==> src/rtl/calc_param.sv <==
// calc_param: keypad calculator core. Collects two unsigned decimal operands
// from 4-bit key codes, runs add / subtract / iterative shift-add multiply,
// traps overflow and underflow into an error state, and serialises the shown
// value to the display controller one decimal digit per cycle, LSD first.
module calc_param #(
  parameter int DIGITS = 8,
  parameter int WIDTH  = 27,
  parameter int POSW   = 4
) (
  input  logic            clock,
  input  logic            reset,
  input  logic [3:0]      cmd,
  input  logic            cmd_valid,
  output logic            cmd_ready,
  output logic [1:0]      status,
  output logic [3:0]      data,
  output logic [POSW-1:0] pos,
  output logic            data_valid,
  output logic [2:0]      state
);

  function automatic logic [63:0] pow10(input int n);
    logic [63:0] v;
    v = 64'd1;
    for (int i = 0; i < n; i++) v = v * 64'd10;
    return v;
  endfunction

  // Largest displayable value and the entry bound beyond which a new digit
  // would no longer fit on the display.
  localparam logic [WIDTH-1:0]   MAX_VAL   = WIDTH'(pow10(DIGITS) - 64'd1);
  localparam logic [WIDTH:0]     MAX_SUM   = (WIDTH+1)'(pow10(DIGITS) - 64'd1);
  localparam logic [2*WIDTH-1:0] MAX_PROD  = (2*WIDTH)'(pow10(DIGITS) - 64'd1);
  localparam logic [WIDTH-1:0]   ENTRY_LIM = WIDTH'(pow10(DIGITS-1));
  localparam int                 CW        = (WIDTH > 1) ? $clog2(WIDTH) : 1;

  localparam logic [3:0] K_ADD = 4'd10;
  localparam logic [3:0] K_SUB = 4'd11;
  localparam logic [3:0] K_MUL = 4'd12;
  localparam logic [3:0] K_CLR = 4'd13;
  localparam logic [3:0] K_EQ  = 4'd14;
  localparam logic [3:0] K_BS  = 4'd15;

  localparam logic [1:0] ST_ERROR = 2'b00;
  localparam logic [1:0] ST_BUSY  = 2'b01;
  localparam logic [1:0] ST_READY = 2'b10;
  localparam logic [1:0] ST_PRINT = 2'b11;

  typedef enum logic [2:0] {
    S_ENTER_A = 3'd0,
    S_ENTER_B = 3'd1,
    S_EXEC    = 3'd2,
    S_ERROR   = 3'd3
  } fsm_t;

  function automatic logic [WIDTH-1:0] div10(input logic [WIDTH-1:0] v);
    return v / WIDTH'(10);
  endfunction

  function automatic logic [3:0] mod10(input logic [WIDTH-1:0] v);
    return 4'(v % WIDTH'(10));
  endfunction

  function automatic logic [WIDTH-1:0] shift_in(input logic [WIDTH-1:0] v,
                                                input logic [3:0]       d);
    return (v << 3) + (v << 1) + WIDTH'(d);
  endfunction

  fsm_t               fsm;
  logic [WIDTH-1:0]   acc, rega, regb, shadow;
  logic [3:0]         op;
  logic [2*WIDTH-1:0] mcand, prod;
  logic [CW-1:0]      mcnt;

  logic               accept;
  fsm_t               k_fsm;
  logic [WIDTH-1:0]   k_acc, k_rega, k_regb;
  logic [3:0]         k_op;
  logic               k_print, k_exec;
  logic               x_done, x_err;
  logic [WIDTH-1:0]   x_res;
  logic [WIDTH:0]     sum;
  logic [2*WIDTH-1:0] prod_n;
  logic               pr_start;
  logic [WIDTH-1:0]   pr_val;

  assign cmd_ready = (status == ST_READY) || (status == ST_ERROR);
  assign accept    = cmd_valid && cmd_ready;
  assign state     = fsm;
  assign sum       = {1'b0, rega} + {1'b0, regb};
  assign prod_n    = prod + (regb[0] ? mcand : '0);

  // Decode an accepted key into its effect on the operand registers.
  always_comb begin
    k_fsm   = fsm;
    k_acc   = acc;
    k_rega  = rega;
    k_regb  = regb;
    k_op    = op;
    k_print = 1'b0;
    k_exec  = 1'b0;
    if (accept) begin
      if (cmd == K_CLR) begin
        k_acc   = '0;
        k_rega  = '0;
        k_regb  = '0;
        k_op    = '0;
        k_fsm   = S_ENTER_A;
        k_print = 1'b1;
      end else if (fsm == S_ERROR) begin
        k_print = 1'b0;
      end else if (cmd <= 4'd9) begin
        if (acc < ENTRY_LIM) begin
          k_acc   = shift_in(acc, cmd);
          k_print = 1'b1;
        end
      end else if (cmd == K_BS) begin
        k_acc   = div10(acc);
        k_print = 1'b1;
      end else if (cmd == K_ADD || cmd == K_SUB || cmd == K_MUL) begin
        k_op = cmd;
        if (fsm == S_ENTER_A) begin
          k_rega  = acc;
          k_acc   = '0;
          k_fsm   = S_ENTER_B;
          k_print = 1'b1;
        end
      end else if (cmd == K_EQ) begin
        if (fsm == S_ENTER_B) begin
          k_regb = acc;
          k_fsm  = S_EXEC;
          k_exec = 1'b1;
        end
      end
    end
  end

  // Decide the operation outcome; multiply only finishes on its last step.
  always_comb begin
    x_done = 1'b0;
    x_err  = 1'b0;
    x_res  = '0;
    if (fsm == S_EXEC) begin
      case (op)
        K_ADD: begin
          x_done = 1'b1;
          x_err  = sum > MAX_SUM;
          x_res  = sum[WIDTH-1:0];
        end
        K_SUB: begin
          x_done = 1'b1;
          x_err  = rega < regb;
          x_res  = rega - regb;
        end
        K_MUL: begin
          if (mcnt == CW'(WIDTH-1)) begin
            x_done = 1'b1;
            x_err  = prod_n > MAX_PROD;
            x_res  = prod_n[WIDTH-1:0];
          end
        end
        default: begin
          x_done = 1'b1;
          x_err  = 1'b1;
        end
      endcase
    end
  end

  assign pr_start = k_print || (x_done && !x_err);
  assign pr_val   = x_done ? x_res : k_acc;

  // Control FSM: operand registers, shift-add multiplier and status.
  always_ff @(posedge clock or posedge reset) begin
    if (reset) begin
      fsm    <= S_ENTER_A;
      status <= ST_READY;
      acc    <= '0;
      rega   <= '0;
      regb   <= '0;
      op     <= '0;
      mcand  <= '0;
      prod   <= '0;
      mcnt   <= '0;
    end else begin
      fsm  <= k_fsm;
      acc  <= k_acc;
      rega <= k_rega;
      regb <= k_regb;
      op   <= k_op;
      if (k_exec) begin
        prod  <= '0;
        mcand <= {{WIDTH{1'b0}}, rega};
        mcnt  <= '0;
      end
      if (fsm == S_EXEC) begin
        if (x_done) begin
          if (x_err) begin
            fsm <= S_ERROR;
          end else begin
            acc  <= x_res;
            rega <= '0;
            regb <= '0;
            fsm  <= S_ENTER_A;
          end
        end else begin
          prod  <= prod_n;
          regb  <= regb >> 1;
          mcand <= mcand << 1;
          mcnt  <= mcnt + CW'(1);
        end
      end
      if (x_done && x_err)
        status <= ST_ERROR;
      else if (pr_start)
        status <= ST_PRINT;
      else if (k_exec)
        status <= ST_BUSY;
      else if (status == ST_PRINT && pos == POSW'(DIGITS-1))
        status <= ST_READY;
    end
  end

  // Print serialiser: emits DIGITS decimal digits, least significant first.
  always_ff @(posedge clock or posedge reset) begin
    if (reset) begin
      data       <= '0;
      pos        <= '0;
      data_valid <= 1'b0;
      shadow     <= '0;
    end else if (pr_start) begin
      data       <= mod10(pr_val);
      shadow     <= div10(pr_val);
      pos        <= '0;
      data_valid <= 1'b1;
    end else if (data_valid) begin
      if (pos == POSW'(DIGITS-1)) begin
        data_valid <= 1'b0;
        pos        <= '0;
        data       <= '0;
      end else begin
        data   <= mod10(shadow);
        shadow <= div10(shadow);
        pos    <= pos + POSW'(1);
      end
    end
  end

  // MAX_VAL documents the displayable range used by the sum/product bounds.
  logic unused_max;
  assign unused_max = ^MAX_VAL;

endmodule

==> config.mk <==
export PLATFORM = asap7
export DESIGN_NAME = calc_param
export DESIGN_NICKNAME = d
export VERILOG_FILES = /design/src/rtl/calc_param.sv
export SDC_FILE = /design/constraint.sdc
export NUM_CORES = 1
export LEC_CHECK = 0
export BUFFER_PORTS_ARGS = -buffer_cell BUFx4_ASAP7_75t_R
export CORE_MARGIN = 1
export CORE_UTILIZATION = 40
export CORNER = TC
export DETAILED_ROUTE_END_ITERATION = 8
export PLACE_DENSITY = 0.66
export SLEW_MARGIN = 25
export SYNTH_ARGS = -nofsm -noshare
export SYNTH_HDL_FRONTEND = slang
export SYNTH_SLANG_ARGS = --single-unit
==> constraint.sdc <==
# times in ps, capacitances in fF
create_clock -name clock -period 2600 [get_ports clock]
set_clock_uncertainty 10 [all_clocks]
set_input_delay 260 -clock clock [delete_from_list [all_inputs] [get_ports clock]]
set_output_delay 260 -clock clock [all_outputs]
set_load 1 [all_outputs]
=== Word-level counts from Yosys, hierarchy flattened ===
Index checks and enable logic that the tools add are counted.

* $add $sub $neg: 7
* $mul: 0
* Divide/modulo/power cells: 5
* Magnitude comparators: 5
* Eq/ne operators: 20
* Shifts and indexed selects: 0
* Muxes and demuxes: 101
* Bitwise operators: 0
* Reduce and logical (&&, ||, !) cells: 16

{| class="wikitable"
|+ Operator list
! kind !! number
|-
| $mux 27 || 38
|-
| $mux 54 || 7
|-
| $div 27x4->27 const B || 3
|-
| $pmux 27 s3 || 1
|-
| $add 54x54->54 || 1
|-
| $gt 54x27->1 const B || 1
|-
| $mod 27x4->27 const B || 2
|-
| $mux 4 || 11
|-
| $eq 4x4->1 const B || 9
|-
| $mux 3 || 11
|-
| $add 27x27->28 || 1
|-
| $gt 28x27->1 const B || 1
|-
| $add 27x27->27 || 1
|-
| $add 27x4->27 || 1
|-
| $lt 27x24->1 const B || 1
|-
| $lt 27x27->1 || 1
|-
| $sub 27x27->27 || 1
|-
| $mux 1 || 24
|-
| $mux 5 || 3
|-
| $mux 2 || 5
|-
| $ne 2x2->1 const B || 4
|-
| $eq 3x2->1 const B || 2
|-
| $add 5x1->5 const B || 1
|-
| $eq 5x5->1 const B || 1
|-
| other kinds (15) || 23
|}

* Register bits: 239
* Latch bits: 0
* RAM bits: 0
* Bits in read-only memories: 0
* Logic and storage cells: 167
* Memories: 0

=== Depth between registers and ports, before layout ===
Gate-level depths: netlist of run 1.

* Word-level depth: 12
* Mapped depth: 64

=== Worst setup path after synthesis of run 1 ===
OpenSTA, ideal clock, no wires.

* Path type: input to register
* Start point: input cmd[3]
* End point: register shadow[0]
* Setup time: 28.3 ps
* Arrival time: 1,906.3 ps
* Slack: 655.5 ps
* Stages on the path: 58
* Buffers on the path: 8
* Path through: INVx1 -> FAx1 -> INVx1 -> FAx1 -> INVx1 -> FAx1 -> AO32x1 -> AO22x1 -> OA21x2 -> OR4x1 -> AND2x2 -> AOI211x1 -> OA211x2 -> AO211x2 -> AO22x2 -> OA211x2 -> BUFx3 -> AO22x1 -> [... 22 more ...] -> BUFx4f -> BUFx6f -> AND3x1 -> INVx1 -> AO31x2 -> OA211x2 -> OA211x2 -> OR3x2 -> NAND2x2 -> OA22x2 -> AND4x1 -> OR2x2 -> BUFx4f -> AO22x1 -> AO32x1 -> OA211x2 -> NOR3x1 -> AOI22x1

* Cells in the longest elaborated chain, start to end: 12
* Elaborated cells between the ends (all ways): 29
* Classes of those cells: add/sub (1); div (1); order compare (1); eq/ne (6); mux (15); reduce/logical (5)

{| class="wikitable"
|+ RTL lines
! element !! line !! text
|-
| start: declaration || 12 || <nowiki>input logic [3:0] cmd,</nowiki>
|-
| branches (longest 12 deep; another with $add 27x4->27) || -- ||
|-
| end signal: assignment || 233 || <nowiki>shadow <= div10(pr_val);</nowiki>
|-
| end signal: assignment || 243 || <nowiki>shadow <= div10(shadow);</nowiki>
|-
| end: declaration || 70 || <nowiki>logic [WIDTH-1:0] acc, rega, regb, shadow;</nowiki>
|}

Several ways; the timed one is not identified.
A chain may end at the register's enable or synchronous reset.

=== Final worst setup path of run 1 ===
Same ends and word-level chain as after synthesis.

==> results of run 1 <==
## cell usage in the layout (no fill, tap or decap), types with 12 or more instances in the layout
cell,Yosys,final
BUFx4,0,21
OR4x1,52,52
OAI22x1,98,98
AND5x1,14,14
OA22x2,34,34
AND3x1,193,193
OR3x1,246,246
DFFASRHQNx1,236,236
NAND2x1,236,236
AO211x2,17,17
XOR2x2,112,112
OA21x2,273,273
OA31x2,17,17
NOR2x1,215,215
OAI21x1,194,194
BUFx3,14,23
BUFx16f,0,18
XNOR2x2,207,207
OR2x2,157,157
AOI22x1,38,38
OA222x2,12,12
AND4x1,63,63
AOI21x1,108,108
AO22x1,39,39
NOR3x1,23,23
AO31x2,19,19
TIEHIx1,1,236
NAND3x1,23,23
OA33x2,51,51
AO221x1,66,66
AOI211x1,37,37
INVx1,279,278
AO32x1,96,96
MAJx2,85,85
AO21x1,377,377
OR5x1,18,18
AND2x2,327,327
OA211x2,125,125
AOI221x1,26,26
## final timing paths
check                                         to  slack, ps  cells after the start
max in group asynchronous     mcand[9]$_DFF_PP0_       2179                      5
setup / recovery           shadow[0]$_DFFE_PP0P_        487                     52
min in group asynchronous     pos[3]$_DFFE_PP0P_        185                      2
hold reg to reg                op[3]$_DFFE_PP0P_         55                      1
hold / removal                 op[3]$_DFFE_PP0P_         55                      1
setup reg to reg           shadow[0]$_DFFE_PP0P_        508                     49
## registers in the layout, summed over array words and instances, names as in the netlist
register    flops
regb           27
state           3
pos             4
data_valid      1
status          2
data            4
shadow         24
prod           54
mcand          54
mcnt            5
rega           27
op              4
acc            27
## critical path: cells and delay by family
kind            cells  cell delay [ps]
buf+inv             6              163
fa+ha+maj           3              135
compound gates     25              922
simple gates       17              613
xor+xnor            1               56
## layer usage
layer	vias to the layer above	global-route usage [%]	part of all wire, %
M3	2854	21.4	50
M4	171	2.01	11
M1	16153	-	-
M2	24930	25.5	38
M7	-	0	0
M6	0	0	0
M5	0	1.14	1.7
## area by class of cell
class | instances | area (sq um)
tie | 236 | 10.3
clock buffer | 26 | 7.03
clock inverter | 6 | 0.831
multi-input combinational | 3642 | 407
fill | 6591 | 793
timing repair buffer | 54 | 6.90
sequential | 236 | 89.5
tap | 338 | 9.86
inverter | 281 | 12.4
## through the flow
step	hold slack (ps)	setup WS, ps
global route	56.6	443
global placement	53.4	440
floorplan	47.2	655
CTS	53.6	520
detailed placement	53.0	421
finish	54.8	487
## logic make-up after synthesis
logic type,count (synthesis),share of synthesized area (%)
AND/OR/NAND/NOR,1578,26.8
adder cells (fa/ha/maj),93,2.37
buffers and inverters,672,7.95
other,1,0.00811
flip-flops,236,16.6
AO/OA/AOI/OAI,1647,36.7
XOR/XNOR,324,9.65
==> summary.md, run 1 <==
| Metric | Value |
|---|---|
| Post-CTS Hold Fix Bufs | 0 |
| Fin. max-slew vios | 0 |
| CP Capture Type | register |
| Clock Tree Root | BUFx8 |
| Gr ovfl total | 0 |
| Critical hold path startpoint | op[3]$_DFFE_PP0P_ |
| RSZ-0062 raised after global routing | false |
| Worst Setup SP | cmd[3] |
| WL M2 | 5.05 mm |
| Via count | 44.1k |
| Drt via density | 9.15 |
| IO Pins | 22 |
| Critical path startpoint category | input pin |
| Netlist cell types | 56 |
| Async set or reset register ratio after synthesis | 100% |
| First-pass GRT wire length | 20.5 mm |
| CTS tree | built |
| Top_reg_cell synth | DFFASRHQNx1 |
| # setup viols final | 0 |
| Req. time, crit path | 2656 ps |
| Fmax | 473 MHz |
| Final instance area | 544 sq um |
| GRT Total Usage | 10.3% |
| Routability cong. | 0.602 |
| Status | finished clean |
| Hold crit path type | reg2reg |
| Hpwl dp | 9.93 mm |
| Post-synthesis sequential area ratio | 16.6% |
| Slew HR | 29.7% |
| Die ar. | 1500 sq um |
| Worst R2R Start | regb[0]$_DFF_PP0_ |
| Vias in the first global route | 37.8k |
| Tmin final | 2113 ps |
| Post-synth top area share | 16.6% |
| Drc violations | 0 |
| Synth warn | 1 |
| M4 routed WL | 1.45 mm |
| Maxcap violations | 0 |
| First DRT Iteration DRCs | 1437 |
| Cell count after synthesis | 4551 |
| Placed cells | 4782 |
| Wire length on M3 | 6.73 mm |
| Die extent in y | 38.7 microns |
| Final core utilization | 40.7% |
| Setup TNS | 0 ps |
| WS Path Type | in2reg |
| Cts repair resizes | 0 |
| Top cells by count, synth | AO21x1 (377), BUFx2 (352), AND2x2 (327) |
| Pin count of the biggest net entering global routing | 128 |
| Most common cell in the netlist | AO21x1 |
| Detailed-route wire length per cell | 2.79 microns |
| CTS Sinks | 236 |
| NumNets Final | 4484 |
| Period utilization | 81.3% |
| Worst path max stage delay | 87 ps |
| Placed Area | 534 sq um |
| CP max FO | 22 |
| # Post-CTS Setup Buffers | 0 |
| Initial Util | 40.4% |
| Worst-margin pin slew | 225 ps |
| Clock latency on the worst-skew pair | 94 ps |
| I/O Buffers | 21 |
| Arr. time, crit path | 2169 ps |
| Drt pass-1 iters | 5 |
| Mapped Area | 539 sq um |
| FF+latch count, synth | 236 |
| DRT Wirelength | 13.5 mm |
| Area contributors post-synth | DFFASRHQNx1 (17%), XNOR2x2 (6.2%), AO21x1 (6.1%), AND2x2 (5.3%), OA21x2 (5.2%) |
| Reg clk slew, reported paths | 16 ps |
| CTS Buf Count | 18 |
| Highest-delay cell along the critical path | OR5x1 |
| Max clock buf depth | 3 |
| Non-Filler Instances | 4819 |
| Cell Rows | 135 |
| H-tree Lvls | 1 |
| Core Area | 1340 sq um |
| Die width | 38.7 microns |
| N_diodes | 0 |
| Cell accounting for the most synthesized area | DFFASRHQNx1 |
| Avg Inst Size Synth | 0.119 sq um |
| Fin. Hold Viols | 0 |
| Area growth syn-to-layout | 0.816% |
| ANT nets after route | 0 |
| Share of layout cells above drive strength 1 | 34.7% |
Power of run 1 is left out: the tool's default activity adds up to more than one toggle a clock period on the data nets, which glitch-free logic cannot reach.
==> run 2: changes to the inputs <==
PLACE_DENSITY = 0.68   (was 0.66)
clock period = 1760 ps   (was 2600 ps; I/O delays follow)
==> run 2 against run 1 <==
Against the previous run:
- utilization grew 2.2 points
- via count is 4.3% higher
- critical path type unchanged
- sequential share of layout area fell by 0.84 points
- largest cell class unchanged
- critical path depth increased by 5
- worst setup slack got worse by 470 ps
- cell count grew 6.3%
- count of clock-buffer cells in the layout down 3
- global-route usage increased by 0.49 points
- highest routed layer unchanged
==> summary.md, run 2 (synthesis results as in run 1) <==
| Metric | Value |
|---|---|
| First-pass GRT wire length | 21.3 mm (+3.8%) |
| CTS Buf Count | 17 (-1) |
| Highest-delay cell along the critical path | OR5x1 |
| Reg clk slew, reported paths | 18 ps (+2 ps) |
| Maxcap violations | 0 (unchanged) |
| Routability cong. | 0.626 (+3.9%) |
| Via count | 46.0k (+4.3%) |
| Clock latency on the worst-skew pair | 92 ps (-2 ps) |
| Detailed-route wire length per cell | 2.76 microns (-1.4%) |
| Largest registers | mcand (54), prod (54) |
| DRT Wirelength | 14.1 mm (+4.8%) |
| Area growth syn-to-layout | 6.25% |
| Gr ovfl total | 0 (unchanged) |
| ANT nets after route | 0 (unchanged) |
| Drt pass-1 iters | 5 (unchanged) |
| Critical path startpoint category | input pin |
| R2R setup slack | 17 ps (-491 ps) |
| Most frequent cells in the layout | AO21x1 (374), AND2x2 (324), BUFx3 (291) |
| GRT Total Usage | 10.8% (+0.49 points) |
| Req. time, crit path | 1816 ps (-840 ps) |
| NumNets Final | 4790 (+6.8%) |
| Worst-margin pin slew | 244 ps (+19.3 ps) |
| Period utilization | 99.3% |
| Fmax | 572 MHz |
| IO Pins | 22 (unchanged) |
| WS Path Type | in2reg |
| GR Util M4 | 1.81% (-0.20 points) |
| N_diodes | 0 (unchanged) |
| CTS Sinks | 236 (unchanged) |
| CP Capture Type | register |
| CTS tree | built |
| Initial Util | 40.4% (unchanged) |
| First DRT Iteration DRCs | 1428 (-0.63%) |
| Fin. Hold Viols | 0 (unchanged) |
| Drc violations | 0 (unchanged) |
| GRT M3 Usage | 22.2% (+0.83 points) |
| Arr. time, crit path | 1803 ps (-365 ps) |
| Core Area | 1340 sq um (unchanged) |
| Pin count of the biggest net entering global routing | 117 (-8.6%) |
| CP max FO | 7 (-68%) |
| Max clock buf depth | 3 (unchanged) |
| Clock Tree Root | BUFx8 |
| Die width | 38.7 microns (unchanged) |
| Status | finished clean |
| Most common cell after layout, fill and taps aside | AO21x1 |
| Die extent in y | 38.7 microns (unchanged) |
| Fin. max-slew vios | 0 (unchanged) |
| Tmin final | 1747 ps |
| H-tree Lvls | 1 (unchanged) |
| Slew HR | 23.7% (-6.0 points) |
| GR peak layer | M2 |
| Cell Rows | 135 (unchanged) |
| # setup viols final | 0 (unchanged) |
| M2 GRT Util | 26.9% (+1.4 points) |
| I/O Buffers | 21 (unchanged) |
| Worst path max stage delay | 60 ps (-27 ps) |
| Die ar. | 1500 sq um (unchanged) |
| Share of layout cells above drive strength 1 | 39.4% (+4.7 points) |
| Post-CTS Hold Fix Bufs | 0 (unchanged) |
| Vias in the first global route | 38.9k (+2.9%) |
| Hpwl dp | 10.5 mm (+5.7%) |
| Fin Hold WS | 52.2 ps (-2.67 ps) |
| Hold crit path type | reg2reg |
| RSZ-0062 raised after global routing | true |
| Drt via density | 8.98 (-1.9%) |
==> run 2: area by class of cell <==
cell class / instances / area [sq um]
Fill cell: 6529 / 763
Multi-Input combinational cell: 3644 / 409
Sequential cell: 236 / 89.5
Timing Repair Buffer: 359 / 35.9
Inverter: 281 / 12.5
Tie cell: 236 / 10.3
Tap cell: 338 / 9.86
Clock buffer: 23 / 6.05
Clock inverter: 5 / 0.408
==> run 2: per-layer routing <==
layer  wire, microns  vias to the layer above
M7                 0                        -
M6                 0                        0
M5               301                        0
M4              1630                      178
M3              6960                     3290
M2              5230                    25773
M1                 -                    16763
==> run 2: what timing repair did <==
| action | 4_1_cts | 5_1_grt |
|---|---|---|
| pin swaps | 1 | 48 |
| setup buffers | 5 | 30 |
| cloned | 2 | 1 |
| setup endpoints to repair | 2 | 6 |
| gates resized for setup | 2 | 42 |
==> run 2: critical path, delay by kind of cell <==
family / cells / cell delay (ps)
compound gates: 26 / 761
xor+xnor: 1 / 28
fa+ha+maj: 3 / 95
buf+inv: 11 / 239
simple gates: 16 / 488
==> run 2: final timing paths <==
check | startpoint | endpoint | cells past startpoint
max | cmd[3] | shadow[0]$_DFFE_PP0P_ | 57
max reg2reg | regb[0]$_DFF_PP0_ | shadow[0]$_DFFE_PP0P_ | 53
min in group asynchronous | reset | data[2]$_DFFE_PP0P_ | 2
min reg2reg | shadow[0]$_DFFE_PP0P_ | shadow[0]$_DFFE_PP0P_ | 1
min | shadow[0]$_DFFE_PP0P_ | shadow[0]$_DFFE_PP0P_ | 1
max in group asynchronous | reset | mcand[42]$_DFF_PP0_ | 4
==> run 2: metrics by stage <==
stage	setup WS, ps	util (%)	TNS, ps	area, sq um	instances
5_1_grt	-15.8	42.9	-29.2	573	5122
3_3_place_gp	-80.3	41.8	-290	559	5050
2_1_floorplan	-57.9	-	-101	551	4786
3_5_place_dp	-90.3	41.9	-331	560	5052
4_1_cts	6.18	42.4	0	567	5087
6_report	12.9	42.9	0	573	5122
Power of run 2 is left out for the same reason.
